### config.mk
export PLATFORM = asap7
export DESIGN_NAME = uart_fifo_controller
export DESIGN_NICKNAME = d
export VERILOG_FILES = /design/src/rtl/uart_pkg.sv /design/src/rtl/rx_module.sv /design/src/rtl/tx_module.sv /design/src/rtl/uart_sync_fifo.sv /design/src/rtl/uart_fifo_controller.sv
export SDC_FILE = /design/constraint.sdc
export NUM_CORES = 1
export LEC_CHECK = 0
export ABC_CLOCK_PERIOD_IN_PS = 1230
export BUFFER_PORTS_ARGS = -buffer_cell BUFx4_ASAP7_75t_R
export CORE_AREA = 1.5 1.5 27.2 27.4
export CORNER = TC
export CTS_CLUSTER_SIZE = 28
export DETAILED_ROUTE_END_ITERATION = 12
export DIE_AREA = 0 0 28.7 28.9
export SETUP_SLACK_MARGIN = 40.0
export SYNTH_ARGS = -nofsm -noshare
export SYNTH_HDL_FRONTEND = slang
export SYNTH_SLANG_ARGS = --single-unit
export TNS_END_PERCENT = 20
### constraint.sdc
# times in ps, capacitances in fF
create_clock -name clk_i -period 1230 [get_ports clk_i]
set_input_delay 61.5 -clock clk_i [delete_from_list [all_inputs] [get_ports clk_i]]
set_output_delay 61.5 -clock clk_i [all_outputs]
set_load 5 [all_outputs]
### src/rtl/uart_pkg.sv
// Shared constants, character-format helpers and feed-FSM encoding for uart_fifo_controller.
package uart_pkg;
   localparam int unsigned MaxUartDataW   = 8;
   localparam int unsigned StopConfWidth  = 2;
   localparam int unsigned DataConfWidth  = 2;
   localparam int unsigned TotalConfWidth = StopConfWidth + DataConfWidth + 1;
   localparam int unsigned RxEntryW       = MaxUartDataW + 2;
   localparam int unsigned FrameW         = 12;

   typedef enum logic [1:0] {
      FEED_IDLE = 2'd0,
      FEED_LOAD = 2'd1,
      FEED_WAIT = 2'd2
   } feed_state_e;

   // conf = {data, stop, parity_en}: data field selects 5..8 bits, non-zero stop field means 2 stop bits
   function automatic logic [3:0] conf_data_bits(input logic [TotalConfWidth-1:0] conf);
      return 4'd5 + {2'b00, conf[TotalConfWidth-1 -: DataConfWidth]};
   endfunction

   function automatic logic conf_two_stop(input logic [TotalConfWidth-1:0] conf);
      return conf[StopConfWidth:1] != 2'b00;
   endfunction

   function automatic logic conf_parity(input logic [TotalConfWidth-1:0] conf);
      return conf[0];
   endfunction

   function automatic logic even_parity(input logic [MaxUartDataW-1:0] d);
      return ^d;
   endfunction

   function automatic logic [MaxUartDataW-1:0] mask_data(input logic [MaxUartDataW-1:0] d,
                                                         input logic [3:0] n);
      logic [MaxUartDataW-1:0] m;
      for (int i = 0; i < MaxUartDataW; i++) m[i] = (4'(i) < n) ? d[i] : 1'b0;
      return m;
   endfunction
endpackage

### src/rtl/rx_module.sv
// UART receive framing engine: mid-bit sampling at 16x, reports data plus parity and stop errors.
module rx_module
   import uart_pkg::*;
#(
   parameter int unsigned SMP_W = 4
) (
   input  logic                      clk_i,
   input  logic                      rst_i,
   input  logic                      baud_en_i,
   input  logic                      en_i,
   input  logic [TotalConfWidth-1:0] conf_i,
   input  logic                      rx_i,
   output logic [MaxUartDataW-1:0]   data_o,
   output logic                      parity_err_o,
   output logic                      stop_err_o,
   output logic                      done_o
);
   localparam logic [SMP_W-1:0] MidSmp = {1'b0, {(SMP_W-1){1'b1}}};

   logic                    act_q, act_d, perr_q, perr_d, serr_q, serr_d, done_q, done_d;
   logic [SMP_W-1:0]        smp_q, smp_d;
   logic [3:0]              idx_q, idx_d, nd_s, par_s, nsamp_s;
   logic [15:0]             bits_q, bits_d, nb_s;
   logic [MaxUartDataW-1:0] data_q, data_d;

   assign data_o       = data_q;
   assign parity_err_o = perr_q;
   assign stop_err_o   = serr_q;
   assign done_o       = done_q;

   // Sample 0 checks the start bit is still low; the final sample is the last stop bit
   always_comb begin
      nd_s    = conf_data_bits(conf_i);
      par_s   = {3'b000, conf_parity(conf_i)};
      nsamp_s = nd_s + par_s + (conf_two_stop(conf_i) ? 4'd2 : 4'd1);
      nb_s    = bits_q;
      nb_s[idx_q - 4'd1] = rx_i;
      act_d   = act_q;
      smp_d   = smp_q;
      idx_d   = idx_q;
      bits_d  = bits_q;
      data_d  = data_q;
      perr_d  = perr_q;
      serr_d  = serr_q;
      done_d  = 1'b0;
      if (!act_q) begin
         if (en_i && !rx_i) begin
            act_d = 1'b1;
            smp_d = '0;
            idx_d = 4'd0;
         end else begin
            act_d = 1'b0;
         end
      end else if (baud_en_i) begin
         smp_d = smp_q + SMP_W'(1);
         if (smp_q == MidSmp) begin
            if (idx_q == 4'd0) begin
               act_d = !rx_i;
               idx_d = 4'd1;
            end else if (idx_q == nsamp_s) begin
               act_d  = 1'b0;
               done_d = 1'b1;
               data_d = mask_data(nb_s[MaxUartDataW-1:0], nd_s);
               perr_d = conf_parity(conf_i) & (even_parity(data_d) ^ nb_s[nd_s]);
               serr_d = ~nb_s[nd_s + par_s] | (conf_two_stop(conf_i) & ~nb_s[nd_s + par_s + 4'd1]);
            end else begin
               bits_d = nb_s;
               idx_d  = idx_q + 4'd1;
            end
         end else begin
            idx_d = idx_q;
         end
      end else begin
         smp_d = smp_q;
      end
   end

   always_ff @(posedge clk_i) begin
      if (rst_i) begin
         act_q  <= 1'b0;
         smp_q  <= '0;
         idx_q  <= 4'd0;
         bits_q <= '0;
         data_q <= '0;
         perr_q <= 1'b0;
         serr_q <= 1'b0;
         done_q <= 1'b0;
      end else begin
         act_q  <= act_d;
         smp_q  <= smp_d;
         idx_q  <= idx_d;
         bits_q <= bits_d;
         data_q <= data_d;
         perr_q <= perr_d;
         serr_q <= serr_d;
         done_q <= done_d;
      end
   end
endmodule

### src/rtl/tx_module.sv
// UART transmit framing engine: start, 5-8 data bits LSB first, optional even parity, 1-2 stop bits.
module tx_module
   import uart_pkg::*;
#(
   parameter int unsigned SMP_W = 4
) (
   input  logic                      clk_i,
   input  logic                      rst_i,
   input  logic                      baud_en_i,
   input  logic [TotalConfWidth-1:0] conf_i,
   input  logic [MaxUartDataW-1:0]   data_i,
   input  logic                      start_i,
   output logic                      tx_o,
   output logic                      done_o
);
   logic              busy_q, busy_d, tx_q, tx_d, done_q, done_d;
   logic [FrameW-1:0] frame_q, frame_d, frame_s;
   logic [3:0]        bits_q, bits_d, nd_s, nbits_s;
   logic [SMP_W-1:0]  smp_q, smp_d;

   assign tx_o   = tx_q;
   assign done_o = done_q;

   // Frame image shifted out LSB first; unused upper positions stay 1 and act as stop bits
   always_comb begin
      nd_s    = conf_data_bits(conf_i);
      nbits_s = 4'd1 + nd_s + {3'b000, conf_parity(conf_i)} + (conf_two_stop(conf_i) ? 4'd2 : 4'd1);
      frame_s = '1;
      frame_s[0] = 1'b0;
      for (int i = 0; i < MaxUartDataW; i++) frame_s[i+1] = (4'(i) < nd_s) ? data_i[i] : 1'b1;
      frame_s[nd_s + 4'd1] = conf_parity(conf_i) ? even_parity(mask_data(data_i, nd_s)) : 1'b1;
   end

   always_comb begin
      busy_d  = busy_q;
      frame_d = frame_q;
      bits_d  = bits_q;
      smp_d   = smp_q;
      done_d  = 1'b0;
      if (!busy_q) begin
         if (start_i) begin
            busy_d  = 1'b1;
            frame_d = frame_s;
            bits_d  = nbits_s;
            smp_d   = '0;
         end else begin
            busy_d = 1'b0;
         end
      end else if (baud_en_i) begin
         if (smp_q == '1) begin
            smp_d   = '0;
            frame_d = {1'b1, frame_q[FrameW-1:1]};
            bits_d  = bits_q - 4'd1;
            busy_d  = (bits_q != 4'd1);
            done_d  = (bits_q == 4'd1);
         end else begin
            smp_d = smp_q + SMP_W'(1);
         end
      end else begin
         smp_d = smp_q;
      end
      tx_d = busy_d ? frame_d[0] : 1'b1;
   end

   always_ff @(posedge clk_i) begin
      if (rst_i) begin
         busy_q  <= 1'b0;
         frame_q <= '1;
         bits_q  <= 4'd0;
         smp_q   <= '0;
         tx_q    <= 1'b1;
         done_q  <= 1'b0;
      end else begin
         busy_q  <= busy_d;
         frame_q <= frame_d;
         bits_q  <= bits_d;
         smp_q   <= smp_d;
         tx_q    <= tx_d;
         done_q  <= done_d;
      end
   end
endmodule

### src/rtl/uart_sync_fifo.sv
// First-word-fall-through synchronous FIFO with registered occupancy level.
module uart_sync_fifo #(
   parameter int unsigned WIDTH = 8,
   parameter int unsigned DEPTH = 16
) (
   input  logic                       clk_i,
   input  logic                       rst_i,
   input  logic                       push_i,
   input  logic                       pop_i,
   input  logic [WIDTH-1:0]           wdata_i,
   output logic [WIDTH-1:0]           rdata_o,
   output logic                       full_o,
   output logic                       empty_o,
   output logic [$clog2(DEPTH+1)-1:0] level_o
);
   localparam int unsigned PtrW = $clog2(DEPTH);
   localparam int unsigned LvlW = $clog2(DEPTH+1);

   logic [WIDTH-1:0] mem_q [DEPTH];
   logic [PtrW-1:0]  wptr_q, wptr_d, rptr_q, rptr_d;
   logic [LvlW-1:0]  level_q, level_d;
   logic             push_ok_s, pop_ok_s;

   assign full_o  = (level_q == LvlW'(DEPTH));
   assign empty_o = (level_q == '0);
   assign rdata_o = mem_q[rptr_q];
   assign level_o = level_q;

   // A push into a full FIFO only lands when a pop frees the slot in the same cycle
   always_comb begin
      pop_ok_s  = pop_i && !empty_o;
      push_ok_s = push_i && (!full_o || pop_ok_s);
      wptr_d    = push_ok_s ? wptr_q + PtrW'(1) : wptr_q;
      rptr_d    = pop_ok_s ? rptr_q + PtrW'(1) : rptr_q;
      level_d   = level_q + LvlW'(push_ok_s) - LvlW'(pop_ok_s);
   end

   always_ff @(posedge clk_i) begin
      if (rst_i) begin
         wptr_q  <= '0;
         rptr_q  <= '0;
         level_q <= '0;
      end else begin
         wptr_q  <= wptr_d;
         rptr_q  <= rptr_d;
         level_q <= level_d;
      end
   end

   always_ff @(posedge clk_i) begin
      if (push_ok_s) mem_q[wptr_q] <= wdata_i;
   end
endmodule

### src/rtl/uart_fifo_controller.sv
// Buffered UART: programmable 16x baud tick, rx synchroniser, Tx/Rx FWFT FIFOs around the framing engines.
module uart_fifo_controller
   import uart_pkg::*;
#(
   parameter int unsigned MAX_UART_DATA_W    = 8,
   parameter int unsigned STOP_CONF_WIDTH    = 2,
   parameter int unsigned DATA_CONF_WIDTH    = 2,
   parameter int unsigned SAMPLE_COUNT_WIDTH = 4,
   parameter int unsigned BAUD_DIV_W         = 16,
   parameter int unsigned TX_FIFO_DEPTH      = 16,
   parameter int unsigned RX_FIFO_DEPTH      = 16,
   parameter int unsigned SYNC_STAGES        = 3
) (
   input  logic                                     clk_i,
   input  logic                                     rst_ni,
   input  logic [BAUD_DIV_W-1:0]                    baud_div_i,
   input  logic                                     tx_en_i,
   input  logic [STOP_CONF_WIDTH+DATA_CONF_WIDTH:0] tx_conf_i,
   input  logic [MAX_UART_DATA_W-1:0]               tx_data_i,
   input  logic                                     tx_valid_i,
   output logic                                     tx_ready_o,
   output logic [$clog2(TX_FIFO_DEPTH+1)-1:0]       tx_level_o,
   output logic                                     tx_busy_o,
   output logic                                     uart_tx_o,
   input  logic                                     rx_en_i,
   input  logic [STOP_CONF_WIDTH+DATA_CONF_WIDTH:0] rx_conf_i,
   input  logic                                     uart_rx_i,
   output logic [MAX_UART_DATA_W-1:0]               rx_data_o,
   output logic                                     rx_parity_err_o,
   output logic                                     rx_stop_err_o,
   output logic                                     rx_valid_o,
   input  logic                                     rx_ready_i,
   output logic [$clog2(RX_FIFO_DEPTH+1)-1:0]       rx_level_o,
   output logic                                     rx_overflow_o,
   input  logic                                     rx_ovf_clr_i
);
   logic                       rst_s, baud_en_q, baud_en_d, ovf_q, ovf_d;
   logic [BAUD_DIV_W-1:0]      cnt_q, cnt_d;
   logic [SYNC_STAGES-1:0]     sync_q;
   feed_state_e                feed_q, feed_d;
   logic [MAX_UART_DATA_W-1:0] hold_q, hold_d, tx_head_s, rx_data_s;
   logic                       start_q, start_d, tx_done_s, tx_full_s, tx_empty_s;
   logic                       rx_done_s, rx_perr_s, rx_serr_s, rx_full_s, rx_empty_s, rx_pop_s;
   logic [RxEntryW-1:0]        rx_head_s;

   assign rst_s           = ~rst_ni;
   assign tx_ready_o      = ~tx_full_s;
   assign tx_busy_o       = ~tx_empty_s | (feed_q != FEED_IDLE);
   assign rx_valid_o      = ~rx_empty_s;
   assign rx_pop_s        = rx_valid_o & rx_ready_i;
   assign rx_data_o       = rx_valid_o ? rx_head_s[MAX_UART_DATA_W-1:0] : '0;
   assign rx_parity_err_o = rx_valid_o & rx_head_s[MAX_UART_DATA_W];
   assign rx_stop_err_o   = rx_valid_o & rx_head_s[MAX_UART_DATA_W+1];
   assign rx_overflow_o   = ovf_q;

   // >= compare lets a divisor shrunk below the running count tick at once instead of wrapping
   always_comb begin
      if (cnt_q >= baud_div_i) begin
         cnt_d     = '0;
         baud_en_d = 1'b1;
      end else begin
         cnt_d     = cnt_q + BAUD_DIV_W'(1);
         baud_en_d = 1'b0;
      end
      if (rx_done_s && rx_full_s && !rx_pop_s) ovf_d = 1'b1;
      else if (rx_ovf_clr_i)                   ovf_d = 1'b0;
      else                                     ovf_d = ovf_q;
   end

   always_comb begin
      feed_d  = feed_q;
      hold_d  = hold_q;
      start_d = 1'b0;
      case (feed_q)
         FEED_IDLE: begin
            if (tx_en_i && !tx_empty_s) begin
               feed_d  = FEED_LOAD;
               hold_d  = tx_head_s;
               start_d = 1'b1;
            end else begin
               feed_d = FEED_IDLE;
            end
         end
         FEED_LOAD: feed_d = FEED_WAIT;
         FEED_WAIT: begin
            if (tx_done_s) feed_d = FEED_IDLE;
            else           feed_d = FEED_WAIT;
         end
         default: feed_d = FEED_IDLE;
      endcase
   end

   always_ff @(posedge clk_i) begin
      if (!rst_ni) begin
         cnt_q     <= '0;
         baud_en_q <= 1'b0;
         sync_q    <= '1;
         ovf_q     <= 1'b0;
         feed_q    <= FEED_IDLE;
         hold_q    <= '0;
         start_q   <= 1'b0;
      end else begin
         cnt_q     <= cnt_d;
         baud_en_q <= baud_en_d;
         sync_q    <= {sync_q[SYNC_STAGES-2:0], uart_rx_i};
         ovf_q     <= ovf_d;
         feed_q    <= feed_d;
         hold_q    <= hold_d;
         start_q   <= start_d;
      end
   end

   uart_sync_fifo #(.WIDTH(MAX_UART_DATA_W), .DEPTH(TX_FIFO_DEPTH)) u_tx_fifo (
      .clk_i(clk_i), .rst_i(rst_s), .push_i(tx_valid_i & ~tx_full_s), .pop_i(feed_q == FEED_LOAD),
      .wdata_i(tx_data_i), .rdata_o(tx_head_s), .full_o(tx_full_s), .empty_o(tx_empty_s),
      .level_o(tx_level_o)
   );

   uart_sync_fifo #(.WIDTH(MAX_UART_DATA_W+2), .DEPTH(RX_FIFO_DEPTH)) u_rx_fifo (
      .clk_i(clk_i), .rst_i(rst_s), .push_i(rx_done_s), .pop_i(rx_pop_s),
      .wdata_i({rx_serr_s, rx_perr_s, rx_data_s}), .rdata_o(rx_head_s), .full_o(rx_full_s),
      .empty_o(rx_empty_s), .level_o(rx_level_o)
   );

   tx_module #(.SMP_W(SAMPLE_COUNT_WIDTH)) u_tx (
      .clk_i(clk_i), .rst_i(rst_s), .baud_en_i(baud_en_q), .conf_i(tx_conf_i), .data_i(hold_q),
      .start_i(start_q), .tx_o(uart_tx_o), .done_o(tx_done_s)
   );

   rx_module #(.SMP_W(SAMPLE_COUNT_WIDTH)) u_rx (
      .clk_i(clk_i), .rst_i(rst_s), .baud_en_i(baud_en_q), .en_i(rx_en_i), .conf_i(rx_conf_i),
      .rx_i(sync_q[SYNC_STAGES-1]), .data_o(rx_data_s), .parity_err_o(rx_perr_s),
      .stop_err_o(rx_serr_s), .done_o(rx_done_s)
   );
endmodule

==> impl_results.md <==
* Clock Skew at 9.382 ps
* Maximum achievable frequency at 1684 MHz
* Post-synthesis register bit count at 405
* Routability cong. at 0.5493
* Register area share after synthesis at 40.17%
* Vias/cell at 7.732
* Final Hold Fails at 0
* Top_reg_cell synth: DFFHQNx1
* Data required time at the worst endpoint at 1169 ps
* CP Class: flip-flop to output port
* Clock network fraction of design power at 28.1%
* Relative slew slack at 21.21%
* Worst-margin pin slew at 252.1 ps
* Post-DRT Antenna Nets at 0
* Worst hold margin at 7.499 ps
* Most frequent cells in the layout: DFFHQNx1 (403), NAND2x1 (267), INVx1 (219), AND3x1 (203), OA211x2 (192)
* Sequential power share at 42.7%
* Reg clk slew, reported paths at 17 ps
* Final nets at 2,301
* Worst min path class: input pin to flip-flop
* Gr usage total at 8.518%
* I/O Pins at 67
* Net Sw Frac at 29.14%
* Core area at 657.9 sq um
* 1st-iter DRT viols at 496
* Outcome: finished, final reports clean
* Pre-CTS setup slack at 742.1 ps
* Util after Layout at 46.57%
* Max cap viols at 0
* CTS sink cnt at 405
* H-tree levels at 1
* Final Max Tran Viols at 0
* # DRC at 0
* Synth-to-Final Area Change at 4.230%
* Grt ovf at 0
* Worst Slack Setup Final at 636.0 ps
* Hold_buf cts at 2
* Overall power at 1160 uW
* Leak Pwr at 0.2969 uW
* Worst-Skew Late Latency at 95 ps
* TritonCTS Buffers at 23
* Post-layout minimum cycle time at 594.0 ps
* PwrDens at 3786 nW/um^2
* First-pass GRT wire length at 9.370 mm
* DR pass1 iterations at 4
* Reg2Reg Setup Slack at 742 ps
* Longest Clk Path Bufs at 3
* Final setup TNS at 0 ps
* Commonest non-fill, non-tap cell in the layout: DFFHQNx1
* Synth Warn # at 1
* Share of cells above drive strength 1 at 25.22%
* Asr flop ratio synth at 0%
* Final Setup Violations at 0
* CP startpoint kind: flip-flop
* Dpl hpwl at 3.982 mm
* Root buf cell: BUFx8
* CTS tree: done
* Power Internal at 821.7 uW
* Ant diodes at 0
* Max FO, Critical Path at 41
* Via count of the first global-routing pass at 17,641
* Total number of vias at 19,407
* Core Rows at 95
* Largest net degree at the start of global routing at 161
* Initial Util at 44.68%
* Routed length per instance at 2.418 microns
* DIE AREA at 829.4 sq um
* Yosys cell types at 35
* Die width at 28.70 microns
* Psw at 338.1 uW
* CP arrival at 533 ps
* Syn Inst Count at 2,345
* Total nets after synthesis at 2,390
* Post_cts resized at 0
* Crit end category: output port
* Mapped Avg Cell Area at 0.1254 sq um
* Post-CTS Setup Inserts at 0
* Total wire length at 6.069 mm
* Cell Area, Synth at 294.0 sq um
* Final period utilization at 48.29%
* # fillers at 3,355
* RSZ-0062 raised after global routing: no
* Die Ht at 28.90 microns
* VDD IR max at 1.690 mV
* Comb power frac at 29.2%
* PortBufs at 66
per-stage QoR:
stage               std cells  instance area (sq um)
global placement         2465                  294.5
finish                   2510                  306.4
global route             2510                  306.4
floorplan                2345                  294.0
CTS                      2508                  305.5
detailed placement       2465                  294.5
power groups by stage:
stage          sequential, uW  combinational (uW)  clock, uW
3_5_place_dp              510                 336          0
2_1_floorplan             497                 296          0
6_report                  495                 339        326
4_1_cts                   496                 337        328
3_3_place_gp              509                 334          0
5_1_grt                   497                 355        339
synth_stat cells (all sizes together), types with 2 or more instances:
cell      n  share of area [%]
DFFHQN  405                 40
NAND2   267                7.9
INV     219                3.3
AND3    204                6.1
BUF     193                4.8
OA211   192                7.6
AOI21   139                5.5
NOR2    139                4.1
AO21    132                3.9
OR3     116                3.5
OA21    113                3.9
AND2     53                1.6
XNOR2    36                2.0
OR2      27               0.80
AND4     19               0.66
OAI21    19               0.75
XOR2     15               0.82
AND5     10               0.40
OR4       9               0.31
OR5       8               0.32
OA22      5               0.25
AO22      3               0.13
AO32      3               0.12
FA        3               0.21
MAJ       3               0.13
OAI22     3               0.15
AOI211    2               0.12
OA222     2               0.12
OA33      2              0.099
per-layer routing:
layer	global-route usage [%]	vias up	wire (microns)
M7	0	-	0
M2	19.31	10904	2430
M3	19.21	674	3207
M6	0	0	0
M1	-	7736	-
M4	1.219	93	300
M5	1.185	0	130
flip-flops by register name, indices dropped and copies added, names as in the netlist, 3 cells and up, named ones only:
register and count:
u_rx_fifo.wptr_q 4, u_tx_fifo.wptr_q 4, u_rx_fifo.mem_q 160, u_rx_fifo.rptr_q 4, u_rx.data_o 8, u_tx.bits_q 4
sync_q 3, u_tx.frame_q 12, cnt_q 16, u_tx_fifo.level_o 5, u_tx_fifo.mem_q 128, u_tx.smp_q 4
u_rx.bits_q 12, u_rx.smp_q 4, u_tx_fifo.rptr_q 4, hold_q 8, u_rx_fifo.level_o 5, u_rx.idx_q 4
critical path: stages (launching register included):
cell      delay, ps
DFFHQNx1         51
BUFx3            51
INVx1           115
OA211x2          92
OR3x1            33
AND3x1           23
OA21x2           26
BUFx4            31
cells by family (layout without fill, tap and decap cells):
group                    after synthesis  in the layout  synth area share [%]
XOR/XNOR                              51             51                 2.782
AND/OR/NAND/NOR                      852            852                 25.68
adder cells (fa/ha/maj)                6              6                0.3422
flip-flops                           405            405                 40.17
buffers and inverters                412            339                 8.049
AO/OA/AOI/OAI                        619            619                 22.98
path summary, 6_finish.rpt:
| path | start | end | cells after the start |
|---|---|---|---|
| hold / removal | tx_conf_i[4] | u_tx.frame_q[8]$_SDFFE_PN1P_ | 3 |
| setup reg to reg | u_tx_fifo.rptr_q[0]$_SDFFE_PN0P_ | hold_q[3]$_SDFFE_PN0P_ | 7 |
| hold reg to reg | sync_q[1]$_SDFF_PN1_ | sync_q[2]$_SDFF_PN1_ | 1 |
| setup / recovery | flip-flop | rx_data_o[0] | 7 |
cell type report:
class	count	area (sq um)	share of cell area, %
Multi-Input combinational cell	1528	152.2	49.68
Sequential cell	405	118.2	38.56
Clock buffer	33	10.15	3.312
Inverter	219	9.579	3.126
Timing Repair Buffer	79	8.602	2.807
Tap cell	238	6.940	2.265
Clock inverter	8	0.7727	0.2522
Note: power is estimated with default switching activity, not from simulation.
